## src/rtl/mem_arbiter_if.sv

```systemverilog
// Request/response and ROM-side signal bundle for mem_arbiter.
// Modports:
//   slave  - arbiter side: takes fetch/load requests and ROM read data, drives grants,
//            response pulses, shared response data/error, busy and the ROM address.
//   master - requester/ROM side (the mirror of slave).
// Parameters: MEM_DEPTH is the address MSB index (addresses are MEM_DEPTH+1 bits);
// MEM_EXTRA is the extra-field width (data is 2**MEM_EXTRA*8 bits).
interface mem_arbiter_if #(
  parameter int unsigned MEM_DEPTH = 6,
  parameter int unsigned MEM_EXTRA = 4
);
  localparam int unsigned AW = MEM_DEPTH + 1;
  localparam int unsigned DW = (2 ** MEM_EXTRA) * 8;

  logic          f_req;
  logic [AW-1:0] f_addr;
  logic [MEM_EXTRA-1:0] f_extra;
  logic          f_gnt;
  logic          f_valid;

  logic          l_req;
  logic [AW-1:0] l_addr;
  logic [MEM_EXTRA-1:0] l_extra;
  logic          l_gnt;
  logic          l_valid;

  logic [DW-1:0] rsp_data;
  logic          rsp_error;
  logic          busy;

  logic [AW-1:0] mem_addr;
  logic [MEM_EXTRA-1:0] mem_extra;
  logic [DW-1:0] mem_data;
  logic          mem_error;

  modport slave (
    input  f_req, f_addr, f_extra, l_req, l_addr, l_extra, mem_data, mem_error,
    output f_gnt, f_valid, l_gnt, l_valid, rsp_data, rsp_error, busy, mem_addr, mem_extra
  );

  modport master (
    output f_req, f_addr, f_extra, l_req, l_addr, l_extra, mem_data, mem_error,
    input  f_gnt, f_valid, l_gnt, l_valid, rsp_data, rsp_error, busy, mem_addr, mem_extra
  );
endinterface

```

## src/rtl/mem_arbiter.sv

```systemverilog
// Two-port (fetch/load) arbiter in front of a single registered-read ROM.
// One access at a time: IDLE -> READ -> RESP, with a new grant allowed in IDLE or RESP,
// so back-to-back traffic sustains one access every two cycles with 2-cycle latency.
// Ports:
//   clk   - clock, all state on the rising edge
//   reset - asynchronous active-high reset; aborts any access in flight
//   bus   - mem_arbiter_if.slave: requests, grants, response pulses, shared response
//           data/error, busy, and the registered ROM address/extra plus ROM read data
// Configuration: define MEM_ARB_FIXED_PRIORITY_EN to make fetch always win a tie;
// otherwise ties are resolved round-robin.
module mem_arbiter #(
  parameter int unsigned MEM_DEPTH = 6,
  parameter int unsigned MEM_EXTRA = 4
) (
  input logic           clk,
  input logic           reset,
  mem_arbiter_if.slave  bus
);
  localparam int unsigned AW = MEM_DEPTH + 1;
  localparam int unsigned DW = (2 ** MEM_EXTRA) * 8;

  typedef enum logic [1:0] {StIdle, StRead, StResp} state_e;

  state_e               state_q;
  logic                 owner_q;     // 0: fetch, 1: load
  logic [AW-1:0]        mem_addr_q;
  logic [MEM_EXTRA-1:0] mem_extra_q;
  logic [DW-1:0]        rsp_data_q;  // last delivered data, shown outside RESP
  logic                 rsp_error_q;
  logic                 busy_q;
  logic                 f_valid_q;
  logic                 l_valid_q;
`ifndef MEM_ARB_FIXED_PRIORITY_EN
  logic                 prio_q;      // 0: fetch holds priority, 1: load
`endif

  logic can_grant;
  logic grant;
  logic pick_load;
  logic in_resp;

  always_comb begin
    in_resp   = (state_q == StResp);
    // Gated by reset so no grant pulses while the arbiter is held in reset.
    can_grant = ((state_q == StIdle) || in_resp) && !reset;
`ifdef MEM_ARB_FIXED_PRIORITY_EN
    pick_load = bus.l_req && !bus.f_req;
`else
    pick_load = bus.l_req && (!bus.f_req || prio_q);
`endif
    grant     = can_grant && (bus.f_req || bus.l_req);
  end

  assign bus.f_gnt     = grant && !pick_load;
  assign bus.l_gnt     = grant && pick_load;
  assign bus.f_valid   = f_valid_q;
  assign bus.l_valid   = l_valid_q;
  // ROM data is live during RESP; afterwards the captured copy is held.
  assign bus.rsp_data  = in_resp ? bus.mem_data : rsp_data_q;
  assign bus.rsp_error = in_resp ? bus.mem_error : rsp_error_q;
  assign bus.busy      = busy_q;
  assign bus.mem_addr  = mem_addr_q;
  assign bus.mem_extra = mem_extra_q;

  always_ff @(posedge clk or posedge reset) begin
    if (reset) begin
      state_q     <= StIdle;
      owner_q     <= 1'b0;
      mem_addr_q  <= '0;
      mem_extra_q <= '0;
      rsp_data_q  <= '0;
      rsp_error_q <= 1'b0;
      busy_q      <= 1'b0;
      f_valid_q   <= 1'b0;
      l_valid_q   <= 1'b0;
`ifndef MEM_ARB_FIXED_PRIORITY_EN
      prio_q      <= 1'b0;
`endif
    end else begin
      f_valid_q <= 1'b0;
      l_valid_q <= 1'b0;
      case (state_q)
        StIdle, StResp: begin
          if (in_resp) begin
            rsp_data_q  <= bus.mem_data;
            rsp_error_q <= bus.mem_error;
          end
          if (grant) begin
            mem_addr_q  <= pick_load ? bus.l_addr : bus.f_addr;
            mem_extra_q <= pick_load ? bus.l_extra : bus.f_extra;
            owner_q     <= pick_load;
`ifndef MEM_ARB_FIXED_PRIORITY_EN
            prio_q      <= !pick_load;
`endif
            busy_q      <= 1'b1;
            state_q     <= StRead;
          end else begin
            busy_q      <= 1'b0;
            state_q     <= StIdle;
          end
        end
        StRead: begin
          // ROM output becomes valid on this edge, so the response pulse lines up with it.
          f_valid_q <= !owner_q;
          l_valid_q <= owner_q;
          state_q   <= StResp;
        end
        default: begin
          busy_q  <= 1'b0;
          state_q <= StIdle;
        end
      endcase
    end
  end
endmodule

```

## src/flat_wrapper.sv

```systemverilog
// flat-port wrapper written by rule: the top's interface ports become plain ports
module mem_arbiter_flat 
#(
  parameter int unsigned MEM_DEPTH = 6,
  parameter int unsigned MEM_EXTRA = 4
)
  (clk, reset, bus_f_req, bus_f_addr, bus_f_extra, bus_l_req, bus_l_addr, bus_l_extra, bus_mem_data, bus_mem_error, bus_f_gnt, bus_f_valid, bus_l_gnt, bus_l_valid, bus_rsp_data, bus_rsp_error, bus_busy, bus_mem_addr, bus_mem_extra);
  mem_arbiter_if #(.MEM_DEPTH(MEM_DEPTH), .MEM_EXTRA(MEM_EXTRA)) bus_i ();
  input logic clk;
  input logic reset;
  input wire logic [$bits(bus_i.f_req)-1:0] bus_f_req;
  input wire logic [$bits(bus_i.f_addr)-1:0] bus_f_addr;
  input wire logic [$bits(bus_i.f_extra)-1:0] bus_f_extra;
  input wire logic [$bits(bus_i.l_req)-1:0] bus_l_req;
  input wire logic [$bits(bus_i.l_addr)-1:0] bus_l_addr;
  input wire logic [$bits(bus_i.l_extra)-1:0] bus_l_extra;
  input wire logic [$bits(bus_i.mem_data)-1:0] bus_mem_data;
  input wire logic [$bits(bus_i.mem_error)-1:0] bus_mem_error;
  output wire logic [$bits(bus_i.f_gnt)-1:0] bus_f_gnt;
  output wire logic [$bits(bus_i.f_valid)-1:0] bus_f_valid;
  output wire logic [$bits(bus_i.l_gnt)-1:0] bus_l_gnt;
  output wire logic [$bits(bus_i.l_valid)-1:0] bus_l_valid;
  output wire logic [$bits(bus_i.rsp_data)-1:0] bus_rsp_data;
  output wire logic [$bits(bus_i.rsp_error)-1:0] bus_rsp_error;
  output wire logic [$bits(bus_i.busy)-1:0] bus_busy;
  output wire logic [$bits(bus_i.mem_addr)-1:0] bus_mem_addr;
  output wire logic [$bits(bus_i.mem_extra)-1:0] bus_mem_extra;
  assign bus_i.f_req = bus_f_req;
  assign bus_i.f_addr = bus_f_addr;
  assign bus_i.f_extra = bus_f_extra;
  assign bus_i.l_req = bus_l_req;
  assign bus_i.l_addr = bus_l_addr;
  assign bus_i.l_extra = bus_l_extra;
  assign bus_i.mem_data = bus_mem_data;
  assign bus_i.mem_error = bus_mem_error;
  assign bus_f_gnt = bus_i.f_gnt;
  assign bus_f_valid = bus_i.f_valid;
  assign bus_l_gnt = bus_i.l_gnt;
  assign bus_l_valid = bus_i.l_valid;
  assign bus_rsp_data = bus_i.rsp_data;
  assign bus_rsp_error = bus_i.rsp_error;
  assign bus_busy = bus_i.busy;
  assign bus_mem_addr = bus_i.mem_addr;
  assign bus_mem_extra = bus_i.mem_extra;
  mem_arbiter #(.MEM_DEPTH(MEM_DEPTH), .MEM_EXTRA(MEM_EXTRA)) u_core (.clk(clk), .reset(reset), .bus(bus_i));
endmodule
```

## config.mk

```make
export PLATFORM = asap7
export DESIGN_NAME = mem_arbiter_flat
export DESIGN_NICKNAME = d
export VERILOG_FILES = /design/src/rtl/mem_arbiter_if.sv /design/src/rtl/mem_arbiter.sv /design/src/flat_wrapper.sv
export SDC_FILE = /design/constraint.sdc
export NUM_CORES = 1
export LEC_CHECK = 0
export ABC_AREA = 1
export BUFFER_PORTS_ARGS = -buffer_cell BUFx2_ASAP7_75t_R
export CORE_ASPECT_RATIO = 0.8
export CORE_MARGIN = 0.75
export CORE_UTILIZATION = 47
export CORNER = TC
export DETAILED_ROUTE_END_ITERATION = 10
export PLACE_DENSITY_LB_ADDON = 0.12
export SLEW_MARGIN = 5
export SYNTH_ARGS = -nofsm -noshare
export SYNTH_HDL_FRONTEND = slang
export SYNTH_SLANG_ARGS = --single-unit
export TNS_END_PERCENT = 50
```

## constraint.sdc

```tcl
# times in ps, capacitances in fF
create_clock -name clk -period 400 [get_ports clk]
set_input_delay 80 -clock clk [delete_from_list [all_inputs] [get_ports clk]]
set_output_delay 80 -clock clk [all_outputs]
set_load 5 [all_outputs]
```

==> key figures, run 1 <==
Floorplanning
  – Die H: 15.1 um
  – # IOs: 300
  – Core Rows: 49
  – Placeable Area: 224 um^2
  – Starting Density: 0.483
  – Die width: 18.4 um
  – Area of the die: 278 um^2

Finish
  – Nets: 1,298
  – Finished Core Util: 0.670
  – ANT cells: 0
  – Fraction of layout cells with a size suffix above 1: 0.599
  – FILL cells: 1,217
  – Synthesis-to-finish area growth: 38.7%

Timing
  – Tcrit/Tclk final: 1.04
  – Final worst path period need: 416 ps
  – Final setup fails: 43
  – Slew @ Worst Pin: 207 ps
  – Slew margin rel.: 0.354
  – Hold Vio Cnt, Final: 0
  – Total negative slack: -207 ps
  – Worst-case hold slack: 18.1 ps
  – Slew Viols, Final: 0
  – Worst Clk Skew: 4.71 ps
  – Setup ws final: -15.9 ps
  – Unrepaired setup endpoints after global routing: yes
  – Max Clock Freq: 2400 MHz

Yosys
  – Post-synth top area cell: DFFASRHQNx1
  – Ys flop type: DFFASRHQNx1
  – Gate Count Post-Synth: 699
  – Part of the Yosys area used for sequential elements: 0.516
  – Synth Warn #: 1
  – Mapped Area: 108 um^2
  – Synth area leaders: DFFASRHQNx1, OA21x2, NAND2x1
  – Most common cell in the netlist: OA21x2
  – Synth cell count leaders: OA21x2, DFFASRHQNx1, NAND2x1
  – Synthesis-stage register bit count: 147
  – Syn Area/Cell: 0.154 um^2
  – Fraction of registers with async set/reset: 1.00
  – Distinct cells, synth: 21
  – Post-synth top area share: 0.516

Setup path
  – Critical Path Max Stage Delay: 66 ps
  – Worst setup SP type: flip-flop
  – Worst Setup End Kind: primary output
  – Critical-path cell list: INVx2 -> NAND2x2 -> BUFx10 -> NAND2x1 -> OA21x2 -> BUFx2
  – Crit-path slowest cell: DFFASRHQNx1
  – CP arrival: 336 ps
  – Worst path required time: 320 ps
  – Worst-path fanout max: 60
  – Critical path type: reg -> out
  – R2r worst-path depth: 6

Power and ir drop
  – Leakage power: 110 nW
  – Design Power: 1.81 mW
  – Peak VDD IR: 0.00399 V
  – PwrDens: 12,100 nW/um^2

Run status
  – Failing checks: negative setup slack
  – Status: finished, violations left

CTS
  – CTS buffer count: 17
  – Reg clk slew, reported paths: 18 ps
  – Worst-Skew Late Latency: 83 ps
  – Clk sinks: 147
  – Root buf cell: BUFx4
  – H-tree levels: 4
  – Longest Clk Path Bufs: 2
  – CTS tree: done

Detailed routing
  – DRT Pass-1 Iters: 3
  – DR vias/cell: 6.38
  – Residual DRC: 0
  – Initial DRC Count: 136
  – Wire per inst: 1.84 um
  – Routed wire length: 2300 um
  – DRT antenna net count: 0
  – Via count: 7,999

GRT
  – Via count of the first global-routing pass: 7,548
  – First-pass GRT wire length: 3570 um
  – GRT Total Usage: 0.0990
  – Overflow after GRT: 0
  – Pin count of the biggest net entering global routing: 70

Worst hold path
  – Min-Delay Path Class: in -> reg
  – Hold Crit Depth: 2

Placed design
  – Detailed Place HPWL: 1710 um
  – GP Congestion: 0.575
  – IO buf count: 299

Flow run
  – Max-cap violations: 0
## report_power, final
part	switching, mW	total (mW)	internal (mW)	leakage [nW]
clock network	0.185	0.398	0.213	7.09
registers	0.0634	0.605	0.542	27.3
logic	0.422	0.808	0.386	75.7
total	0.670	1.81	1.14	110
## stage by stage
step | setup WS (ps) | cell area [um^2] | std cells
floorplan | 4.85 | 114 | 845
global placement | 55.2 | 137 | 1213
detailed placement | 51.0 | 137 | 1213
CTS | -8.45 | 143 | 1249
global route | -16.0 | 150 | 1254
finish | -15.9 | 150 | 1254
## flip-flops by register name (all words and copies together), names as in the netlist, 2 cells and up
register	count
u_core.state_q	2
u_core.bus.mem_extra	4
u_core.rsp_data_q	128
u_core.bus.mem_addr	7
## final cells by class
class	instances	area, um^2	share of cell area
Tie cell	147	6.43	0.0429
Clock inverter	12	1.60	0.0107
Multi-Input combinational cell	456	49.7	0.332
Tap cell	98	2.86	0.0191
Clock buffer	20	3.82	0.0255
Sequential cell	147	55.7	0.372
Timing Repair Buffer	330	27.7	0.185
Inverter	44	2.00	0.0133
## cells by family (layout without fill, tap and decap cells)
family,Yosys count,count (layout),share of synthesized area
AOI/OAI and AO/OA,305,305,0.300
other,1,147,0.000405
DFF,147,147,0.516
and+or+nand+nor,151,151,0.124
buffers and inverters,95,406,0.0593
## worst paths after layout
path,start,endpoint,slack [ps]
worst max-delay path,u_core.state_q[1],bus_rsp_data[85],-16
worst min register to register,u_core.owner_q,u_core.owner_q,61
worst min-delay path,bus_mem_data[71],u_core.rsp_data_q[71],18
min in group asynchronous,reset,u_core.rsp_data_q[51],22
worst max register to register,u_core.state_q[0],u_core.bus.mem_extra[3],154
max in group asynchronous,reset,u_core.rsp_data_q[118],238
## routing by layer
metal / wire (um) / vias to the layer above / track usage
M4: 273 / 187 / 0.0508
M3: 1000 / 519 / 0.169
M6: 0 / 0 / 0
M5: 155 / 0 / 0.0463
M7: 0 / - / 0
M2: 873 / 4222 / 0.229
M1: - / 3071 / -
## worst max-delay path: cells and delay by family (launching register included)
family,cells,cell delay [ps]
DFF,1,66
buffers and inverters,3,84
AOI/OAI and AO/OA,1,26
and+or+nand+nor,2,48
## cell usage in the layout, fill, tap and decap left out
cell type	instances
TIEHIx1	147
INVx5	3
NOR2x1	1
NAND2x1	78
DFFASRHQNx1	147
BUFx16f	2
AND3x1	2
BUFx6f	11
BUFx10	20
INVx3	2
OA21x2	258
BUFx2	253
BUFx8	2
BUFx4f	3
NAND2x2	67
BUFx3	53
INVx1	42
AOI211x1	11
INVx6	2
AO21x1	1
AOI21x1	11
BUFx4	1
OAI21x1	24
INVx2	1
INVx4	4
AND2x2	1
NOR2x2	2
CKINVDCx5p33	1
CKINVDCx6p67	1
BUFx12f	5
## what timing repair did
action,4_1_cts,5_1_grt
setup buffers,4,0
gates resized for setup,5,148
hold buffers,0,1
cloned,0,4
pin swaps,1,3
endpoints found under the setup margin,129,130
hold endpoints to repair,0,4
(Power assumes the default switching activity.)
==> run 2: changes to the inputs <==
Settings changed: CORE_UTILIZATION 47 to 52, SETUP_SLACK_MARGIN set to 10.0.
Clock period 400 ps to 475 ps, I/O delays scaled along.
==> key figures, run 2 (synthesis results as in run 1) <==
Timing
  – Final worst path period need: 526 ps
  – Worst Clk Skew: 5.56 ps (was 4.71 ps)
  – Unrepaired setup endpoints after global routing: yes (unchanged)
  – Max Clock Freq: 1900 MHz
  – Slew margin rel.: 0.112 (was 0.354)
  – Hold Vio Cnt, Final: 0 (unchanged)
  – Worst-case hold slack: 34.3 ps (was 18.1 ps)
  – Total negative slack: -1322 ps (was -207 ps)
  – Final setup fails: 51 (was 43)
  – Setup ws final: -51.1 ps (was -15.9 ps)
  – Tcrit/Tclk final: 1.11
  – Slew @ Worst Pin: 284 ps (was 207 ps)
  – Slew Viols, Final: 0 (unchanged)

Setup path
  – Critical path type: reg -> out (unchanged)
  – Worst setup SP type: flip-flop (unchanged)
  – Worst path required time: 380 ps (was 320 ps)
  – Worst Setup End Kind: primary output (unchanged)
  – Critical-path cell list: INVx2 -> NAND2x2 -> BUFx24 -> NAND2x1 -> OA21x2 -> BUFx2 (was INVx2 -> NAND2x2 -> BUFx10 -> NAND2x1 -> OA21x2 -> BUFx2)
  – R2r worst-path depth: 5 (was 6)
  – Critical Path Max Stage Delay: 65 ps (was 66 ps)
  – FF-to-FF Start: u_core.state_q[1] (was u_core.state_q[0])
  – Worst-path fanout max: 118 (was 60)
  – Worst r2r dst: u_core.rsp_data_q[0] (was u_core.bus.mem_extra[3])
  – CP arrival: 431 ps (was 336 ps)
  – R2R setup slack: 136 ps (was 154 ps)
  – Crit-path slowest cell: DFFASRHQNx1 (unchanged)

Flow run
  – Max-cap violations: 0 (unchanged)

Floorplanning
  – Placeable Area: 204 um^2 (was 224 um^2)
  – Area of the die: 253 um^2 (was 278 um^2)
  – Core Rows: 47 (was 49)
  – Die H: 14.4 um (was 15.1 um)
  – Die width: 17.6 um (was 18.4 um)
  – # IOs: 300 (unchanged)
  – Starting Density: 0.529 (was 0.483)

Worst hold path
  – Hold Crit Depth: 2 (unchanged)
  – Min-Delay Path Class: in -> reg (unchanged)
  – WHS Endpoint: u_core.rsp_data_q[69] (was u_core.rsp_data_q[71])
  – HP Start: bus_mem_data[69] (was bus_mem_data[71])

Detailed routing
  – Residual DRC: 0 (unchanged)
  – Wire per inst: 1.81 um (was 1.84 um)
  – DR vias/cell: 6.48 (was 6.38)
  – Via count: 7,973 (was 7,999)
  – DRT antenna net count: 0 (unchanged)
  – Routed wire length: 2230 um (was 2300 um)
  – Initial DRC Count: 240 (was 136)
  – DRT Pass-1 Iters: 3 (unchanged)

CTS
  – Worst-Skew Late Latency: 84 ps (was 83 ps)
  – Hold buffer count at cts: 0 (unchanged)
  – CTS buffer count: 17 (unchanged)
  – CTS tree: done (unchanged)
  – H-tree levels: 4 (unchanged)
  – Reg clk slew, reported paths: 17 ps (was 18 ps)
  – Clk sinks: 147 (unchanged)
  – Root buf cell: BUFx4 (unchanged)
  – Longest Clk Path Bufs: 2 (unchanged)

Finish
  – Most frequent cells in the layout: BUFx2, OA21x2, DFFASRHQNx1, TIEHIx1, NAND2x1 (was OA21x2, BUFx2, DFFASRHQNx1, TIEHIx1, NAND2x1)
  – FILL cells: 1,080 (was 1,217)
  – ANT cells: 0 (unchanged)
  – Largest Register: u_core.rsp_data_q (unchanged)
  – Seq. cell area: 55.7 um^2 (unchanged)
  – Max reg flops: 128 (unchanged)
  – Fraction of layout cells with a size suffix above 1: 0.558 (was 0.599)
  – Nets: 1,279 (was 1,298)
  – Synthesis-to-finish area growth: 32.8% (was 38.7%)
  – Most common cell after layout, fill and taps aside: BUFx2 (was OA21x2)
  – Multi-input logic area: 47.4 um^2 (was 49.7 um^2)

Power and ir drop
  – PwrDens: 10,300 nW/um^2 (was 12,100 nW/um^2)
  – Switching Fraction: 0.373 (was 0.370)
  – Peak VDD IR: 0.00433 V (was 0.00399 V)
  – Internal power: 924 uW (was 1.14 mW)
  – Clock power share: 0.222 (was 0.220)
  – Share of power burned in registers: 0.342 (was 0.334)
  – Leakage power: 99.7 nW (was 110 nW)
  – Sw power: 551 uW (was 670 uW)
  – Combinational cell fraction of total power: 0.436 (was 0.446)

Run status
  – Failing checks: negative setup slack (unchanged)
  – Status: finished, violations left (unchanged)

Placed design
  – Detailed Place HPWL: 1640 um (was 1710 um)
  – GP Congestion: 0.565 (was 0.575)
  – IO buf count: 299 (unchanged)

GRT
  – Overflow after GRT: 0 (unchanged)
  – Pin count of the biggest net entering global routing: 119 (was 70)
  – GRT Total Usage: 0.107 (was 0.0990)
  – Via count of the first global-routing pass: 7,357 (was 7,548)
  – First-pass GRT wire length: 3490 um (was 3570 um)
[run 2: worst max path at each step]
stage / startpoint / end
finish: u_core.state_q[1] / bus_rsp_data[0]
global route: u_core.state_q[1] / bus_rsp_data[86]
CTS: u_core.state_q[0] / bus_rsp_data[72]
detailed placement: u_core.state_q[0] / bus_rsp_data[73]
global placement: u_core.state_q[0] / bus_rsp_data[89]
floorplan: reset / bus_f_gnt
[run 2: cell type report]
class                           instances  area share
Clock inverter                         13      0.0102
Timing Repair Buffer                  311       0.167
Tie cell                              147      0.0448
Clock buffer                           19      0.0252
Multi-Input combinational cell        456       0.331
Inverter                               44      0.0138
Sequential cell                       147       0.389
Tap cell                               94      0.0191
[run 2: metrics by stage]
step / cells / area [um^2] / utilization / power [mW] / worst slack, ps
2_1_floorplan: 845 / 114 / - / 0.987 / 24.2
3_3_place_gp: 1197 / 136 / 0.666 / 1.13 / 103
3_5_place_dp: 1197 / 136 / 0.666 / 1.13 / 96.2
4_1_cts: 1229 / 141 / 0.691 / 1.46 / 22.1
5_1_grt: 1231 / 143 / 0.702 / 1.52 / -26.3
6_report: 1231 / 143 / 0.702 / 1.48 / -51.1
[run 2: critical path: cells and delay by family (launching register included)]
| family | cells | cell delay (ps) |
|---|---|---|
| simple gates | 2 | 76 |
| compound gates | 1 | 30 |
| buf+inv | 3 | 87 |
| flops | 1 | 65 |
[run 2: what timing repair did]
action | CTS | global route
setup endpoints to repair | 32 | 90
pin swaps | 0 | 7
gates resized for setup | 2 | 47
setup buffers | 0 | 2
[run 2: layer usage]
layer | routed length [um] | vias up | global-route usage
M7 | 0 | - | 0
M6 | 0 | 0 | 0
M5 | 156 | 0 | 0.0501
M4 | 299 | 192 | 0.0445
M3 | 983 | 581 | 0.185
M2 | 788 | 4167 | 0.254
M1 | - | 3033 | -
[run 2: power by group through the flow]
stage	Clock (mW)	Combinational, mW	Sequential, mW
floorplan	0	0.487	0.499
global placement	0	0.625	0.505
detailed placement	0	0.628	0.505
CTS	0.331	0.630	0.498
finish	0.328	0.643	0.505
global route	0.342	0.668	0.509
==> run 3: changes to the inputs <==
Settings changed: ABC_AREA 1 to not set, CORE_UTILIZATION 52 to 50.
==> key figures, run 3 <==
Finish
  – ANT cells: 0 (unchanged)
  – Synthesis-to-finish area growth: 35.0% (was 32.8%)
  – Most frequent cells in the layout: BUFx2, AO21x1, DFFASRHQNx1, TIEHIx1, NOR2x1 (was BUFx2, OA21x2, DFFASRHQNx1, TIEHIx1, NAND2x1)
  – Nets: 1,214 (was 1,279)
  – Finished Core Util: 0.680 (was 0.702)
  – Largest Register: u_core.rsp_data_q (unchanged)
  – Post-route cell area: 132 um^2 (was 143 um^2)
  – Layout Cells excl Fill: 1,164 (was 1,231)
  – Most common cell after layout, fill and taps aside: BUFx2 (unchanged)
  – Max reg flops: 128 (unchanged)
  – Fraction of layout cells with a size suffix above 1: 0.341 (was 0.558)

Timing
  – Tcrit/Tclk final: 0.946 (was 1.11)
  – Total negative slack: 0 ps (was -1322 ps)
  – Worst-case hold slack: 21.7 ps (was 34.3 ps)
  – Slew @ Worst Pin: 175 ps (was 284 ps)
  – Max Clock Freq: 2230 MHz (was 1900 MHz)
  – Worst Clk Skew: 6.19 ps (was 5.56 ps)
  – Slew margin rel.: 0.454 (was 0.112)
  – Final setup fails: 0 (was 51)
  – Final worst path period need: 449 ps (was 526 ps)
  – Unrepaired setup endpoints after global routing: no (was yes)
  – Hold Vio Cnt, Final: 0 (unchanged)
  – Setup ws final: 25.7 ps (was -51.1 ps)
  – Slew Viols, Final: 0 (unchanged)

CTS
  – Hold buffer count at cts: 0 (unchanged)
  – H-tree levels: 4 (unchanged)
  – CTS tree: done (unchanged)
  – Root buf cell: BUFx4 (unchanged)
  – Clk sinks: 147 (unchanged)
  – Worst-Skew Late Latency: 84 ps (about the same)
  – Reg clk slew, reported paths: 17 ps (about the same)
  – Longest Clk Path Bufs: 2 (unchanged)
  – CTS buffer count: 17 (unchanged)

Detailed routing
  – DRT Pass-1 Iters: 3 (unchanged)
  – Initial DRC Count: 143 (was 240)
  – Wire per inst: 1.79 um (was 1.81 um)
  – Residual DRC: 0 (unchanged)
  – Routed wire length: 2080 um (was 2230 um)
  – Via count: 7,353 (was 7,973)
  – DR vias/cell: 6.32 (was 6.48)
  – DRT antenna net count: 0 (unchanged)

Setup path
  – Crit path top cell by count: BUFx6f
  – CP arrival: 354 ps (was 431 ps)
  – Worst path bufs/invs: 3 (unchanged)
  – Top cell family by delay on the critical path: buffers and inverters (unchanged)
  – Worst-path fanout max: 55 (was 118)
  – Critical Path Max Stage Delay: 84 ps (was 65 ps)
  – Worst setup SP type: flip-flop (unchanged)
  – Worst path required time: 380 ps (about the same)
  – R2r worst-path depth: 6 (was 5)
  – Levels on crit path: 6 (unchanged)
  – Critical path type: reg -> out (unchanged)
  – Crit-path slowest cell: DFFASRHQNx1 (unchanged)
  – Worst Setup End Kind: primary output (unchanged)
  – Critical-path cell list: NOR2x2 -> BUFx6f -> BUFx6f -> NOR2x1 -> AO21x1 -> BUFx2 (was INVx2 -> NAND2x2 -> BUFx24 -> NAND2x1 -> OA21x2 -> BUFx2)

Worst hold path
  – Min-Delay Path Class: in -> async (was in -> reg)

Placed design
  – GP Congestion: 0.555 (was 0.565)
  – IO buf count: 299 (unchanged)
  – DP Area: 126 um^2 (was 136 um^2)
  – Pre-CTS setup slack: 85.0 ps (was 96.2 ps)
  – Detailed Place HPWL: 1570 um (was 1640 um)
  – Inst Count DP: 1,129 (was 1,197)

Floorplanning
  – # IOs: 300 (unchanged)
  – Placeable Area: 194 um^2 (was 204 um^2)
  – Die width: 17.1 um (was 17.6 um)
  – Area of the die: 240 um^2 (was 253 um^2)
  – Core Rows: 46 (was 47)
  – Die H: 14.0 um (was 14.4 um)
  – Starting Density: 0.504 (was 0.529)

GRT
  – GRT Total Usage: 0.105 (was 0.107)
  – Via count of the first global-routing pass: 6,770 (was 7,357)
  – Overflow after GRT: 0 (unchanged)
  – Pin count of the biggest net entering global routing: 86 (was 119)
  – First-pass GRT wire length: 3260 um (was 3490 um)

Yosys
  – Distinct cells, synth: 20 (was 21)
  – Ys flop type: DFFASRHQNx1 (unchanged)
  – Most common cell in the netlist: AO21x1 (was OA21x2)
  – Mapped Area: 97.7 um^2 (was 108 um^2)
  – Post-synth top area cell: DFFASRHQNx1 (unchanged)
  – Part of the Yosys area used for sequential elements: 0.571 (was 0.516)
  – Synth Warn #: 1 (unchanged)
  – Synthesis-stage register bit count: 147 (unchanged)
  – Fraction of registers with async set/reset: 1.00 (unchanged)
  – Synth cell count leaders: AO21x1, DFFASRHQNx1, NOR2x1 (was OA21x2, DFFASRHQNx1, NAND2x1)
  – Post-synth top area share: 0.571 (was 0.516)
  – Synth area leaders: DFFASRHQNx1, AO21x1, NOR2x1 (was DFFASRHQNx1, OA21x2, NAND2x1)
  – Syn Area/Cell: 0.157 um^2 (was 0.154 um^2)
  – Gate Count Post-Synth: 624 (was 699)

Power and ir drop
  – Design Power: 1.35 mW (was 1.48 mW)
  – PwrDens: 10,200 nW/um^2 (was 10,300 nW/um^2)
  – Peak VDD IR: 0.00429 V (was 0.00433 V)
  – Leakage power: 85.7 nW (was 99.7 nW)

Flow run
  – Max-cap violations: 0 (unchanged)

Run status
  – Status: completed (was finished, violations left)
run 3: cell count changes in the layout (fill, tap and decap cells not counted), sizes merged, moves of 23 or more:
| cell | previous run | this run |
|---|---|---|
| NOR2 | 3 | 130 |
| INV | 56 | 32 |
| AO21 | 1 | 259 |
| OAI21 | 24 | 1 |
| NAND2 | 145 | 0 |
| OA21 | 258 | 2 |
run 3: power by group:
group | switching, mW | internal (mW) | total (mW)
clock | 0.155 | 0.174 | 0.329
sequential | 0.0380 | 0.422 | 0.460
combinational | 0.321 | 0.235 | 0.556
total | 0.514 | 0.832 | 1.35
run 3: cell type report:
type,count,area (um^2)
clock inverter,12,1.60
tie,147,6.43
multi-input combinational,410,37.1
tap,92,2.68
sequential,147,55.7
timing repair buffer,314,23.6
clock buffer,20,3.72
fill,1058,62.0
inverter,22,1.02
run 3: routing by layer:
metal / GRT usage / up-vias / wire [um]
M1: - / 2852 / -
M2: 0.241 / 3745 / 745
M3: 0.174 / 567 / 853
M4: 0.0667 / 187 / 317
M5: 0.0480 / 2 / 161
M6: 0 / 0 / 0
M7: 0 / - / 0
run 3: worst paths after layout:
path / to / startpoint / slack, ps
max: bus_rsp_data[120] / u_core.state_q[1] / 26
min: u_core.rsp_data_q[42] / reset / 22
max reg2reg: u_core.rsp_data_q[35] / u_core.state_q[0] / 214
min reg2reg: u_core.bus.f_valid / u_core.owner_q / 59
max in group asynchronous: u_core.rsp_error_q / reset / 330
min in group clk: u_core.rsp_data_q[59] / bus_mem_data[59] / 30
run 3: timing repair:
action,4_1_cts,5_1_grt
pin swaps,1,1
resized for setup,2,2
setup buffers,0,2
setup endpoints to repair,83,57
endpoints found under the hold margin,0,0
cloned,1,0
run 3: cell families after synthesis:
family	share of synthesized area
other cells	0.000448
buf+inv	0.0505
compound gates	0.257
flops	0.571
simple gates	0.121
